[src/rtl/sram_ctrl_if.sv]
// sram_ctrl_if: request/response channel of sram_ctrl; SRAM_BYTE_EN_EN adds the req_be lane mask
interface sram_ctrl_if #(
  parameter int AW = 18,
  parameter int DW = 16
);
  logic req_valid;
  logic req_ready;
  logic req_we;
  logic [AW-1:0] req_addr;
  logic [DW-1:0] req_wdata;
`ifdef SRAM_BYTE_EN_EN
  logic [DW/8-1:0] req_be;
`endif
  logic rsp_valid;
  logic [DW-1:0] rsp_rdata;
`ifdef SRAM_BYTE_EN_EN
  modport master(output req_valid, req_we, req_addr, req_wdata, req_be, input req_ready, rsp_valid, rsp_rdata);
  modport slave(input req_valid, req_we, req_addr, req_wdata, req_be, output req_ready, rsp_valid, rsp_rdata);
`else
  modport master(output req_valid, req_we, req_addr, req_wdata, input req_ready, rsp_valid, rsp_rdata);
  modport slave(input req_valid, req_we, req_addr, req_wdata, output req_ready, rsp_valid, rsp_rdata);
`endif
endinterface

[src/rtl/sram_ctrl.sv]
// sram_ctrl: async SRAM controller with read/write wait states and write-to-access turnaround
// SRAM_BYTE_EN_EN adds per-byte write lanes (req_be in, sram_be_n out)
module sram_ctrl #(
  parameter int AW = 18,
  parameter int DW = 16,
  parameter int RD_WAIT = 1,
  parameter int WR_WAIT = 1,
  parameter int TURN = 1
) (
  input  logic clk,
  input  logic rst_n,
  sram_ctrl_if.slave bus,
`ifdef SRAM_BYTE_EN_EN
  output logic [DW/8-1:0] sram_be_n,
`endif
  output logic sram_cs_n,
  output logic sram_oe_n,
  output logic sram_we_n,
  output logic [AW-1:0] sram_addr,
  output logic [DW-1:0] sram_dq_o,
  input  logic [DW-1:0] sram_dq_i,
  output logic sram_dq_oe
);
  typedef enum logic [2:0] {S_IDLE, S_RD_ACC, S_WR_SETUP, S_WR_PULSE, S_WR_HOLD, S_TURN} state_t;
  state_t state, nxt;
  logic [3:0] cnt, cnt_d;
  logic acc, rd_done, wr_nxt;
`ifdef SRAM_BYTE_EN_EN
  logic [DW/8-1:0] be_q;
`endif
  always_comb begin
    nxt = state;
    cnt_d = '0;
    acc = bus.req_valid && bus.req_ready;
    rd_done = 1'b0;
    case (state)
      S_IDLE: nxt = acc ? (bus.req_we ? S_WR_SETUP : S_RD_ACC) : S_IDLE;
      S_RD_ACC: begin
        rd_done = cnt == 4'(RD_WAIT);
        nxt = rd_done ? S_IDLE : S_RD_ACC;
        cnt_d = rd_done ? '0 : cnt + 4'd1;
      end
      S_WR_SETUP: nxt = S_WR_PULSE;
      S_WR_PULSE: begin
        nxt = cnt == 4'(WR_WAIT) ? S_WR_HOLD : S_WR_PULSE;
        cnt_d = cnt == 4'(WR_WAIT) ? '0 : cnt + 4'd1;
      end
      S_WR_HOLD: nxt = TURN == 0 ? S_IDLE : S_TURN;
      S_TURN: begin
        nxt = cnt == 4'(TURN - 1) ? S_IDLE : S_TURN;
        cnt_d = cnt == 4'(TURN - 1) ? '0 : cnt + 4'd1;
      end
      default: nxt = S_IDLE;
    endcase
    wr_nxt = nxt inside {S_WR_SETUP, S_WR_PULSE, S_WR_HOLD};
  end
  // Strobes are registered from the next state, so every pin changes only on a clock edge
  always_ff @(posedge clk or negedge rst_n) begin
    if (!rst_n) begin
      state <= S_IDLE;
      cnt <= '0;
      bus.req_ready <= 1'b0;
      bus.rsp_valid <= 1'b0;
      bus.rsp_rdata <= '0;
      sram_cs_n <= 1'b1;
      sram_oe_n <= 1'b1;
      sram_we_n <= 1'b1;
      sram_addr <= '0;
      sram_dq_o <= '0;
      sram_dq_oe <= 1'b0;
`ifdef SRAM_BYTE_EN_EN
      be_q <= '0;
      sram_be_n <= '1;
`endif
    end else begin
      state <= nxt;
      cnt <= cnt_d;
      bus.req_ready <= nxt == S_IDLE;
      bus.rsp_valid <= rd_done;
      if (rd_done) bus.rsp_rdata <= sram_dq_i;
      sram_cs_n <= nxt == S_IDLE || nxt == S_TURN;
      sram_oe_n <= nxt != S_RD_ACC;
      sram_we_n <= nxt != S_WR_PULSE;
      sram_dq_oe <= wr_nxt;
      if (acc) sram_addr <= bus.req_addr;
      if (acc && bus.req_we) sram_dq_o <= bus.req_wdata;
`ifdef SRAM_BYTE_EN_EN
      if (acc) be_q <= bus.req_be;
      sram_be_n <= wr_nxt ? ~(acc ? bus.req_be : be_q) : (nxt == S_RD_ACC ? '0 : '1);
`endif
    end
  end
endmodule
[src/flat_wrapper.sv]
// flat-port wrapper written by rule: the top's interface ports become plain ports
module sram_ctrl_flat 
#(
  parameter int AW = 18,
  parameter int DW = 16,
  parameter int RD_WAIT = 1,
  parameter int WR_WAIT = 1,
  parameter int TURN = 1
)
  (clk, rst_n, sram_cs_n, sram_oe_n, sram_we_n, sram_addr, sram_dq_o, sram_dq_i, sram_dq_oe, bus_req_valid, bus_req_we, bus_req_addr, bus_req_wdata, bus_req_ready, bus_rsp_valid, bus_rsp_rdata);
  sram_ctrl_if #(.AW(AW), .DW(DW)) bus_i ();
  input  logic clk;
  input  logic rst_n;
  output logic sram_cs_n;
  output logic sram_oe_n;
  output logic sram_we_n;
  output logic [AW-1:0] sram_addr;
  output logic [DW-1:0] sram_dq_o;
  input  logic [DW-1:0] sram_dq_i;
  output logic sram_dq_oe;
  input wire logic [$bits(bus_i.req_valid)-1:0] bus_req_valid;
  input wire logic [$bits(bus_i.req_we)-1:0] bus_req_we;
  input wire logic [$bits(bus_i.req_addr)-1:0] bus_req_addr;
  input wire logic [$bits(bus_i.req_wdata)-1:0] bus_req_wdata;
  output wire logic [$bits(bus_i.req_ready)-1:0] bus_req_ready;
  output wire logic [$bits(bus_i.rsp_valid)-1:0] bus_rsp_valid;
  output wire logic [$bits(bus_i.rsp_rdata)-1:0] bus_rsp_rdata;
  assign bus_i.req_valid = bus_req_valid;
  assign bus_i.req_we = bus_req_we;
  assign bus_i.req_addr = bus_req_addr;
  assign bus_i.req_wdata = bus_req_wdata;
  assign bus_req_ready = bus_i.req_ready;
  assign bus_rsp_valid = bus_i.rsp_valid;
  assign bus_rsp_rdata = bus_i.rsp_rdata;
  sram_ctrl #(.AW(AW), .DW(DW), .RD_WAIT(RD_WAIT), .WR_WAIT(WR_WAIT), .TURN(TURN)) u_core (.clk(clk), .rst_n(rst_n), .bus(bus_i), .sram_cs_n(sram_cs_n), .sram_oe_n(sram_oe_n), .sram_we_n(sram_we_n), .sram_addr(sram_addr), .sram_dq_o(sram_dq_o), .sram_dq_i(sram_dq_i), .sram_dq_oe(sram_dq_oe));
endmodule
[config.mk]
export PLATFORM = asap7
export DESIGN_NAME = sram_ctrl_flat
export DESIGN_NICKNAME = d
export VERILOG_FILES = /design/src/rtl/sram_ctrl_if.sv /design/src/rtl/sram_ctrl.sv /design/src/flat_wrapper.sv
export SDC_FILE = /design/constraint.sdc
export NUM_CORES = 1
export LEC_CHECK = 0
export BUFFER_PORTS_ARGS = -buffer_cell BUFx2_ASAP7_75t_R
export CAP_MARGIN = 15
export CORE_AREA = 3 3 11.6 13.5
export CORNER = BC
export CTS_BUF_LIST = BUFx8_ASAP7_75t_R
export CTS_CLUSTER_SIZE = 14
export DETAILED_ROUTE_END_ITERATION = 8
export DIE_AREA = 0 0 14.6 16.5
export HOLD_SLACK_MARGIN = 5.0
export PLACE_DENSITY = 0.88
export SYNTH_ARGS = -nofsm -noshare
export SYNTH_HDL_FRONTEND = slang
export SYNTH_SLANG_ARGS = --single-unit
[constraint.sdc]
# times in ps, capacitances in fF
create_clock -name clk -period 162 [get_ports clk]
set_input_delay 48.6 -clock clk [delete_from_list [all_inputs] [get_ports clk]]
set_output_delay 48.6 -clock clk [all_outputs]
set_load 5 [all_outputs]
==> impl_results.md, run 1 <==
* Most numerous cell on the critical path: BUFx6f
* Worst Skew at between 2 and 3 ps
* Fin crit share at 105%
* Worst min path class: in -> async
* Io pins at 110
* H-Tree Depth at 3
* 1st-pass router iterations at 4
* Slew margin rel. at around 83%
* Drt wl/cell at approximately 2.0 um
* Critical Path End Type: output pin
* GP Congestion at 0.567
* Cells along the critical path: INVx2, BUFx6f, BUFx6f
* Main synth FF type: DFFASRHQNx1
* Layout Nets at approximately 550
* Share of the synthesized area in the top cell type at between 50% and 60%
* WL final at about 1.1 mm
* Vias in the first global route at approximately 3100
* Crit path max fanout at 2
* CP Launch Type: register
* Drt drc at 0
* Setup-failing EPs final at 1
* Critical Path Max Stage Delay at about 45 ps
* Die width at 14.6 um
* Crit path time final at roughly 170 ps
* Synth-to-Final Area Change at 47.3%
* Pwr per Cell Area at around 64000 mW/mm^2
* Final Max Slew Viols at 0
* Iter 0 DRT Violations at 57
* WS Path Type: reg -> out
* DP HPWL at around 900 um
* Worst VDD drop at 0.0169 V
* Most frequent cell after synthesis: DFFASRHQNx1
* Setup WS post-layout at -7.37 ps
* Grt total ovfl at 0
* Worst path buffer plus inverter count at 3
* Port bufs at around 110
* CP Data Arrival Time at 121 ps
* Cts hold-fix bufs at 0
* Routed vias at roughly 3200
* Share of layout cells above drive strength 1 at approximately 45%
* Register area share after synthesis at ~58%
* CP max stage cell: DFFASRHQNx1
* Leakage power at ~31 nW
* Final ANT Viol Nets at 0
* Number of distinct library cells after synthesis at 29
* Failing checks: negative setup slack
* M4 wire length at between 100 and 150 um
* Global-route wire length before repair at 1.65 mm
* Area of the die at 241 um^2
* TritonCTS clock tree: built
* Outcome: finished, violations left
* M2 wire length at 312 um
* Num CTS Buffers at 9
* Slew @ Worst Pin at approximately 53 ps
* CORE AREA at roughly 88 um^2
* Deepest clock path buffer count at 2
* Top delay family on crit path: flip-flops
* Tot GR Track Use at about 5.5%
* Die Y at between 15 and 20 um
* RSZ-0062 raised after global routing: yes
* Most area-consuming cells after synthesis: DFFASRHQNx1 (58%), AO21x1 (9.1%), INVx1 (6.3%), AND3x1 (4.4%), NOR2x1 (4.2%)
* Pin count of the biggest net entering global routing at 19
* Clock sinks at 63
* Yosys top cell by area: DFFASRHQNx1
* Synthesized area at between 40 and 50 um^2
* Skew-Pair Late Insertion Delay at around 40 ps
* Final hold vios at 0
* Synth Register Bits at 63
* Inserted Diodes at 0
* Yosys warning count at 1
* Row cnt at 38
* M3 routed WL at 547 um
* Worst EP required at 113 ps
* Post-synth ARST share at 100%
* Clock root buffer master: BUFx8
* Syn Inst Count at between 200 and 300
* Worst-path clk slew at about 11 ps
* Top cells by count, synth: DFFASRHQNx1 (63), INVx1 (60), AO21x1 (43)
* Final core occ at roughly 70%
* Flop2flop setup slack at ~0.48 ps
* Pre-CTS setup slack at 4.35 ps
* Max_cap viols at 0
* Initial Util at between 40 and 50%
* Synthesized area per cell at around 0.15 um^2
* Via-to-Cell Ratio at around 5.6
* Fmax at roughly 6000 MHz
cell type report:
type | instances | area [um^2]
Multi-Input combinational cell | 140 | 13.7
Timing Repair Buffer | 159 | 13.4
Tap cell | 76 | 2.22
Sequential cell | 63 | 23.9
Inverter | 61 | 2.73
Fill cell | 404 | 26.5
Clock buffer | 12 | 2.10
Clock inverter | 4 | 0.233
Tie cell | 63 | 2.76
repair_timing:
action,in CTS,in global routing
endpoints found under the hold margin,0,0
pin swaps,0,2
gates resized for setup,9,44
endpoints found under the setup margin,18,55
setup buffers,16,11
gates cloned,1,1
worst paths after layout:
kind / start / to / depth (start not counted)
min in group clk: bus_req_wdata[14] / u_core.sram_dq_o[14] / 2
worst max register to register: u_core.cnt[1] / u_core.bus.rsp_rdata[3] / 5
max in group asynchronous: rst_n / u_core.sram_cs_n / 2
worst max-delay path: u_core.bus.req_ready / bus_req_ready / 3
worst min-delay path: rst_n / u_core.sram_dq_o[0] / 1
worst min register to register: u_core.sram_addr[10] / u_core.sram_addr[10] / 2
routing by layer:
metal / vias to the layer above / track usage, % / part of all wire (%)
M1: 1239 / - / -
M6: 0 / 0 / 0
M4: 96 / 2.95 / 12
M5: 0 / 4.68 / 13
M7: - / 0 / 0
M2: 1674 / 8.93 / 27
M3: 231 / 10.8 / 48
per-stage QoR:
step	power [W]	instances	TNS, ps	hold slack (ps)	cell area [um^2]
after floorplan	0.00254	343	-78.6	22.8	44.3
after global placement	0.00301	533	0	47.6	55.2
after detailed placement	0.00304	533	0	47.9	55.2
after CTS	0.00373	566	-8.29	15.0	59.2
after global routing	0.00402	578	-66.8	13.3	61.0
final	0.00389	578	-7.37	14.2	61.0
sequential cells by signal, indices dropped and copies added (netlist names):
register,cells
u_core.sram_oe_n,1
u_core.sram_addr,18
u_core.bus.rsp_rdata,16
u_core.sram_dq_o,16
u_core.cnt,4
u_core.bus.rsp_valid,1
u_core.sram_dq_oe,1
u_core.state,3
u_core.sram_we_n,1
u_core.bus.req_ready,1
u_core.sram_cs_n,1
cell families (layout without fill, tap and decap cells):
family / Yosys count / in the layout / synth area share (%)
buffers and inverters: 77 / 236 / 9.93
and+or+nand+nor: 72 / 72 / 16.1
AOI/OAI and AO/OA: 67 / 67 / 15.8
DFF: 63 / 63 / 57.7
other: 1 / 63 / 0.106
xor gates and xnor gates: 1 / 1 / 0.387
worst register-to-register path, delay by kind of cell (launching register included):
kind	cells	stage delay, ps
flops	1	51
simple gates	3	68
buf+inv	1	21
compound gates	1	16
power breakdown:
group	switching (W)	internal (W)
registers	0.000129	0.000972
clock network	0.000217	0.000341
logic	0.00113	0.00110
total	0.00148	0.00241
placed cells by master (no fill, tap or decap), types with 2 or more instances in the layout:
cell	count
AO21x1	43
OA21x2	6
INVx2	3
OR3x1	2
AND2x4	3
DFFASRHQNx1	63
OR2x2	3
NAND2x1	2
AO21x2	10
INVx1	60
BUFx3	85
BUFx2	66
AND3x1	19
OAI21x1	2
TIEHIx1	63
NOR2x1	20
AND2x2	16
BUFx8	12
OA211x2	2
BUFx6f	8
Power figures use the tool's default switching activity.
==> run 2: changes to the inputs <==
--- a/config.mk
+++ b/config.mk
@@ -7,14 +7,15 @@
 export LEC_CHECK = 0
 export BUFFER_PORTS_ARGS = -buffer_cell BUFx2_ASAP7_75t_R
 export CAP_MARGIN = 15
-export CORE_AREA = 3 3 11.6 13.5
+export CORE_AREA = 3 3 12.4 14.5
 export CORNER = BC
 export CTS_BUF_LIST = BUFx8_ASAP7_75t_R
 export CTS_CLUSTER_SIZE = 14
 export DETAILED_ROUTE_END_ITERATION = 8
-export DIE_AREA = 0 0 14.6 16.5
+export DIE_AREA = 0 0 15.4 17.5
+export GPL_TIMING_DRIVEN = 0
 export HOLD_SLACK_MARGIN = 5.0
-export PLACE_DENSITY = 0.88
+export PLACE_DENSITY = 0.77
 export SYNTH_ARGS = -nofsm -noshare
 export SYNTH_HDL_FRONTEND = slang
 export SYNTH_SLANG_ARGS = --single-unit
==> impl_results.md, run 2 (synthesized netlist as in run 1, its figures left out) <==
* Initial Util at 40.0% (-7.3 points)
* Drt drc at 0 (unchanged)
* DP HPWL at 861 um (-4.8%)
* Layout Nets at 543 (-1.5%)
* Most numerous cell on the critical path: BUFx6f
* Number of flip-flops in the largest register at 18 (unchanged)
* Crit path max fanout at 3 (+1)
* Setup-failing EPs final at 3 (+2)
* Via-to-Cell Ratio at 5.55 (-0.92%)
* WS Path Type: reg -> out
* Failing checks: negative setup slack
* Slew @ Worst Pin at 239 ps (+185 ps)
* Worst Skew at 1.84 ps (-0.966 ps)
* Critical Path End Type: output pin
* Synth-to-Final Area Change at 45.7%
* Clock root buffer master: BUFx8
* Worst reg-to-reg path cell count at 6 (+1)
* Final Max Slew Viols at 0 (unchanged)
* Final ANT Viol Nets at 0 (unchanged)
* Worst Setup SP: u_core.bus.req_ready
* Routed vias at 3199 (-1.3%)
* CORE AREA at 103 um^2 (+18%)
* Register area at 23.9 um^2 (unchanged)
* Skew-Pair Late Insertion Delay at 39 ps (about the same)
* Pwr per Cell Area at 62900 mW/mm^2 (-1.3%)
* Hold_sp: bus_req_wdata[1]
* 1st-pass router iterations at 4 (unchanged)
* Max_cap viols at 0 (unchanged)
* WHS Path Cells at 2
* M2 wire length at 342 um (+9.6%)
* Critical Path Max Stage Delay at 45 ps (about the same)
* WL final at 1.12 mm (-1.9%)
* Io pins at 110 (unchanged)
* Share of layout cells above drive strength 1 at 43.5% (-1.1 points)
* Row cnt at 41 (+7.9%)
* Multi-input gate area at 13.7 um^2 (+0.32%)
* Num CTS Buffers at 9 (unchanged)
* TritonCTS clock tree: built
* Tot GR Track Use at 4.86% (-0.67 points)
* Vias in the first global route at 3112 (-0.032%)
* Inserted Diodes at 0 (unchanged)
* Largest regs: u_core.sram_addr x18, u_core.bus.rsp_rdata x16, u_core.sram_dq_o x16
* Leakage power at 30.1 nW (-2.3%)
* M4 wire length at 117 um (-11%)
* Die Y at 17.5 um (+6.1%)
* Cell Area, Placed at 54.6 um^2 (-1.1%)
* Worst EP required at 113 ps (about the same)
* R2R Path Start: u_core.cnt[1]
* Iter 0 DRT Violations at 58 (+1.8%)
* Final hold vios at 0 (unchanged)
* Drt wl/cell at 1.94 um (-1.6%)
* Pin count of the biggest net entering global routing at 64 (+45)
* Commonest non-fill, non-tap cells in the layout: BUFx2 (78), DFFASRHQNx1 (63), TIEHIx1 (63), BUFx3 (62), INVx1 (61)
* Fin crit share at 106% (+1.7 points)
* Biggest register: u_core.sram_addr
* Total negative slack at -10.8 ps (-3.46 ps)
* RSZ-0062 raised after global routing: yes
* Finished Cell Area at 60.3 um^2 (-1.1%)
* Deepest clock path buffer count at 2 (unchanged)
* M3 routed WL at 499 um (-8.8%)
* Fmax at 5810 MHz (-1.6%)
* Cts hold-fix bufs at 0 (unchanged)
* Cells along the critical path: INVx2, BUFx6f, BUFx6f
* Worst VDD drop at 0.0188 V (+11%)
* Setup WS post-layout at -10.1 ps (-2.73 ps)
* Hold WS at 21.5 ps (+7.25 ps)
* CP Data Arrival Time at 124 ps (+3 ps)
* Number of fill cells at 545 (+35%)
* Port bufs at 109 (unchanged)
* CP max stage cell: DFFASRHQNx1
* Crit path time final at 172 ps (+2.73 ps)
* H-Tree Depth at 3 (unchanged)
* Outcome: finished, violations left
* Area of the die at 270 um^2 (+12%)
* Global-route wire length before repair at 1.65 mm (+0.49%)
* Post-layout power at 0.00380 W (-2.4%)
* Most common cell after layout, fill and taps aside: BUFx2
* Worst-path clk slew at 11 ps (about the same)
* Worst min path class: in -> reg
* Clock sinks at 63 (unchanged)
* GP Congestion at 0.553 (-2.6%)
* Final core occ at 58.3% (-11 points)
* CP Launch Type: register
* Grt total ovfl at 0 (unchanged)
* Slew margin rel. at 25.4% (-58 points)
* Die width at 15.4 um (+5.5%)
## run 2: area by class of cell
cell class,count,area share [%]
Timing Repair Buffer,138,18.6
Buffer,13,2.39
Multi-Input combinational cell,140,22.7
Tap cell,82,3.96
Clock buffer,11,3.19
Sequential cell,63,39.6
Inverter,61,4.49
Clock inverter,5,0.483
Tie cell,63,4.57
## run 2: worst paths after layout
| kind | slack (ps) | end |
|---|---|---|
| min in group asynchronous | 43 | u_core.bus.rsp_rdata[15] |
| hold reg to reg | 48 | u_core.sram_addr[1] |
| hold / removal | 21 | u_core.sram_dq_o[1] |
| setup / recovery | -10 | bus_req_ready |
| setup reg to reg | -0.7 | u_core.bus.rsp_rdata[6] |
| max in group asynchronous | 37 | u_core.sram_we_n |
## run 2: routing by layer
| layer | up-vias | share of wire [%] | GRT usage (%) |
|---|---|---|---|
| M3 | 190 | 45 | 8.99 |
| M6 | 0 | 0 | 0 |
| M4 | 99 | 10 | 2.67 |
| M7 | - | 0 | 0 |
| M5 | 6 | 14 | 4.40 |
| M1 | 1223 | - | - |
| M2 | 1681 | 31 | 8.17 |
## run 2: power breakdown
part,internal (W),leakage (nW),switching [W]
clock,0.000315,1.84,0.000218
combinational,0.00105,21.1,0.00112
sequential,0.000974,7.18,0.000116
## run 2: what timing repair did
action	4_1_cts	5_1_grt
pin swaps	5	6
setup buffers	23	4
endpoints found under the setup margin	45	79
resized for setup	24	38
cloned	2	0
## run 2: worst max-delay path, delay by kind of cell (launching register included)
kind | cells | cell delay [ps]
buffers and inverters | 3 | 38
DFF | 1 | 45
## run 2: metrics by stage
step                      worst slack [ps]  instances
after floorplan                      -8.30        343
after global placement               -18.8        534
after detailed placement             -20.2        534
after CTS                            -10.9        574
after global routing                 -15.4        576
final                                -10.1        576
==> run 3: changes to the inputs <==
--- a/config.mk
+++ b/config.mk
@@ -6,7 +6,7 @@
 export NUM_CORES = 1
 export LEC_CHECK = 0
 export BUFFER_PORTS_ARGS = -buffer_cell BUFx2_ASAP7_75t_R
-export CAP_MARGIN = 15
+export CAP_MARGIN = 20
 export CORE_AREA = 3 3 12.4 14.5
 export CORNER = BC
 export CTS_BUF_LIST = BUFx8_ASAP7_75t_R
@@ -15,7 +15,8 @@
 export DIE_AREA = 0 0 15.4 17.5
 export GPL_TIMING_DRIVEN = 0
 export HOLD_SLACK_MARGIN = 5.0
-export PLACE_DENSITY = 0.77
+export PLACE_DENSITY = 0.68
+export SETUP_SLACK_MARGIN = 10.0
 export SYNTH_ARGS = -nofsm -noshare
 export SYNTH_HDL_FRONTEND = slang
 export SYNTH_SLANG_ARGS = --single-unit
==> impl_results.md, run 3 (synthesized netlist as in run 1, its figures left out) <==
* Logic pwr share at 60.5% (+3.2 points)
* WS Path Type: reg -> reg
* Pre-CTS setup slack at -18.4 ps (+1.85 ps)
* Share of layout cells above drive strength 1 at 49.7% (+6.2 points)
* Clock root buffer master: BUFx8
* Pwr per Cell Area at 63500 mW/mm^2 (+0.84%)
* Worst-path clk slew at 11 ps (about the same)
* Multi-input gate area at 14.7 um^2 (+6.8%)
* Synth-to-Final Area Change at 58.7%
* Num CTS Buffers at 9 (unchanged)
* Setup WS post-layout at -12.4 ps (-2.30 ps)
* CP Data Arrival Time at 201 ps (+77 ps)
* Commonest non-fill, non-tap cells in the layout: BUFx3 (103), DFFASRHQNx1 (63), TIEHIx1 (63), INVx1 (59), BUFx2 (55)
* Clock group share of total power at 13.4% (-0.6 points)
* RSZ-0062 raised after global routing: yes
* Drt drc at 0 (unchanged)
* Layout Nets at 572 (+5.3%)
* Pin count of the biggest net entering global routing at 64 (unchanged)
* Leakage power at 36.1 nW (+20%)
* Row cnt at 41 (unchanged)
* GP Congestion at 0.552 (-0.16%)
* Port bufs at 109 (unchanged)
* Most common cell after layout, fill and taps aside: BUFx3
* Die width at 15.4 um (unchanged)
* Largest regs: u_core.sram_addr x18, u_core.bus.rsp_rdata x16, u_core.sram_dq_o x16
* Worst min path class: in -> reg
* Grt total ovfl at 0 (unchanged)
* Slew @ Worst Pin at 224 ps (-14.3 ps)
* Via-to-Cell Ratio at 5.56 (about the same)
* CORE AREA at 103 um^2 (unchanged)
* Final Max Slew Viols at 0 (unchanged)
* Number of fill cells at 539 (-1.1%)
* Failing checks: negative setup slack
* Finished Cell Area at 65.7 um^2 (+8.9%)
* TritonCTS clock tree: built
* Final hold vios at 0 (unchanged)
* Switching Share at 37.2% (-1.1 points)
* Inserted Diodes at 0 (unchanged)
* Fin crit share at 108% (+1.4 points)
* CP Launch Type: register
* Routed vias at 3363 (+5.1%)
* Drt wl/cell at 1.97 um (+1.9%)
* Outcome: finished, violations left
* Number of flip-flops in the largest register at 18 (unchanged)
* Register area at 23.9 um^2 (unchanged)
* Vias in the first global route at 3179 (+2.2%)
* Worst VDD drop at 0.0214 V (+14%)
* Seq pwr share at 26.1% (-2.6 points)
* Area of the die at 270 um^2 (unchanged)
* Skew-Pair Late Insertion Delay at 40 ps (about the same)
* Cell Area, Placed at 54.7 um^2 (about the same)
* Final ANT Viol Nets at 0 (unchanged)
* Iter 0 DRT Violations at 55 (-5.2%)
* Final core occ at 63.5% (+5.2 points)
* Worst Skew at 1.99 ps (+0.146 ps)
* WL final at 1.19 mm (+7.0%)
* Fmax at 5730 MHz (-1.3%)
* Clock sinks at 63 (unchanged)
* Setup-failing EPs final at 32 (+29)
* Die Y at 17.5 um (unchanged)
* Internal Power at 0.00262 W (+12%)
* Deepest clock path buffer count at 2 (unchanged)
* Crit path max fanout at 7 (+4)
* Biggest register: u_core.sram_addr
* Initial Util at 40.0% (unchanged)
* Crit path time final at 174 ps (+2.30 ps)
* Slew margin rel. at 29.9% (+4.5 points)
* Sw Pwr at 0.00155 W (+6.7%)
* DP HPWL at 882 um (+2.5%)
* Critical Path End Type: register
* H-Tree Depth at 3 (unchanged)
* 1st-pass router iterations at 4 (unchanged)
* Max_cap viols at 0 (unchanged)
* Tot GR Track Use at 5.02% (+0.16 points)
* Worst EP required at 188 ps (+75 ps)
* Global-route wire length before repair at 1.69 mm (+2.4%)
* Cts hold-fix bufs at 0 (unchanged)
* Io pins at 110 (unchanged)
run 3: cell types whose count changed in the layout (fill, tap and decap cells not counted), sizes merged:
| cell | delta |
|---|---|
| BUF | +30 |
| INV | -1 |
run 3: routing by layer:
layer / global-route usage [%] / wire length, um / up-vias
M7: 0 / 0 / -
M6: 0 / 0 / 0
M5: 5.40 / 171 / 4
M4: 2.43 / 116 / 99
M3: 9.34 / 572 / 185
M2: 7.91 / 331 / 1794
M1: - / - / 1281
run 3: per-stage QoR:
step / total power (W) / setup TNS [ps] / hold WS [ps] / cells
6_report: 0.00417 / -197 / 21.1 / 605
3_5_place_dp: 0.00301 / -296 / 47.8 / 534
4_1_cts: 0.00392 / -20.0 / 20.3 / 579
2_1_floorplan: 0.00255 / -77.7 / 22.8 / 343
3_3_place_gp: 0.00299 / -254 / 47.7 / 534
5_1_grt: 0.00431 / -347 / 18.8 / 605
run 3: final timing paths:
kind                       cells after the start              endpoint  slack (ps)                  from
hold / removal                                 2  u_core.sram_dq_o[13]          21     bus_req_wdata[13]
setup / recovery                               8  u_core.sram_dq_o[12]         -12  u_core.bus.req_ready
setup reg to reg                               8  u_core.sram_dq_o[12]         -12  u_core.bus.req_ready
hold reg to reg                                2   u_core.sram_addr[6]          49   u_core.sram_addr[6]
min in group asynchronous                      1  u_core.sram_addr[13]          43                 rst_n
max in group asynchronous                      1      u_core.sram_oe_n          25                 rst_n
run 3: layout make-up:
cell class / instances / area share (%)
plain buffers: 15 / 3.68
multi-input cells: 140 / 22.3
inverters: 61 / 4.15
clock buffers: 12 / 3.20
clock inverters: 4 / 0.355
repair buffers: 165 / 22.1
well taps: 82 / 3.64
flip-flops and latches: 63 / 36.4
tie cells: 63 / 4.19
run 3: power groups by stage:
stage | Sequential, W | Clock, W | Combinational [W]
after global routing | 0.00110 | 0.000585 | 0.00262
after global placement | 0.00110 | 0 | 0.00189
final | 0.00109 | 0.000560 | 0.00252
after CTS | 0.00109 | 0.000565 | 0.00227
after detailed placement | 0.00111 | 0 | 0.00191
after floorplan | 0.00109 | 0 | 0.00146
run 3: worst max-delay path, cell delays in order (launching register included):
cell         delay (ps)
DFFASRHQNx1          46
INVx2                 9
BUFx3                15
BUFx3                12
AND3x4               21
BUFx12f              16
BUFx12f              16
NOR2x2                7
AO21x1               12
run 3: what timing repair did:
action	4_1_cts	5_1_grt
setup buffers	29	23
pin swaps	5	6
gates cloned	1	4
endpoints found under the setup margin	100	105
gates resized for setup	78	44
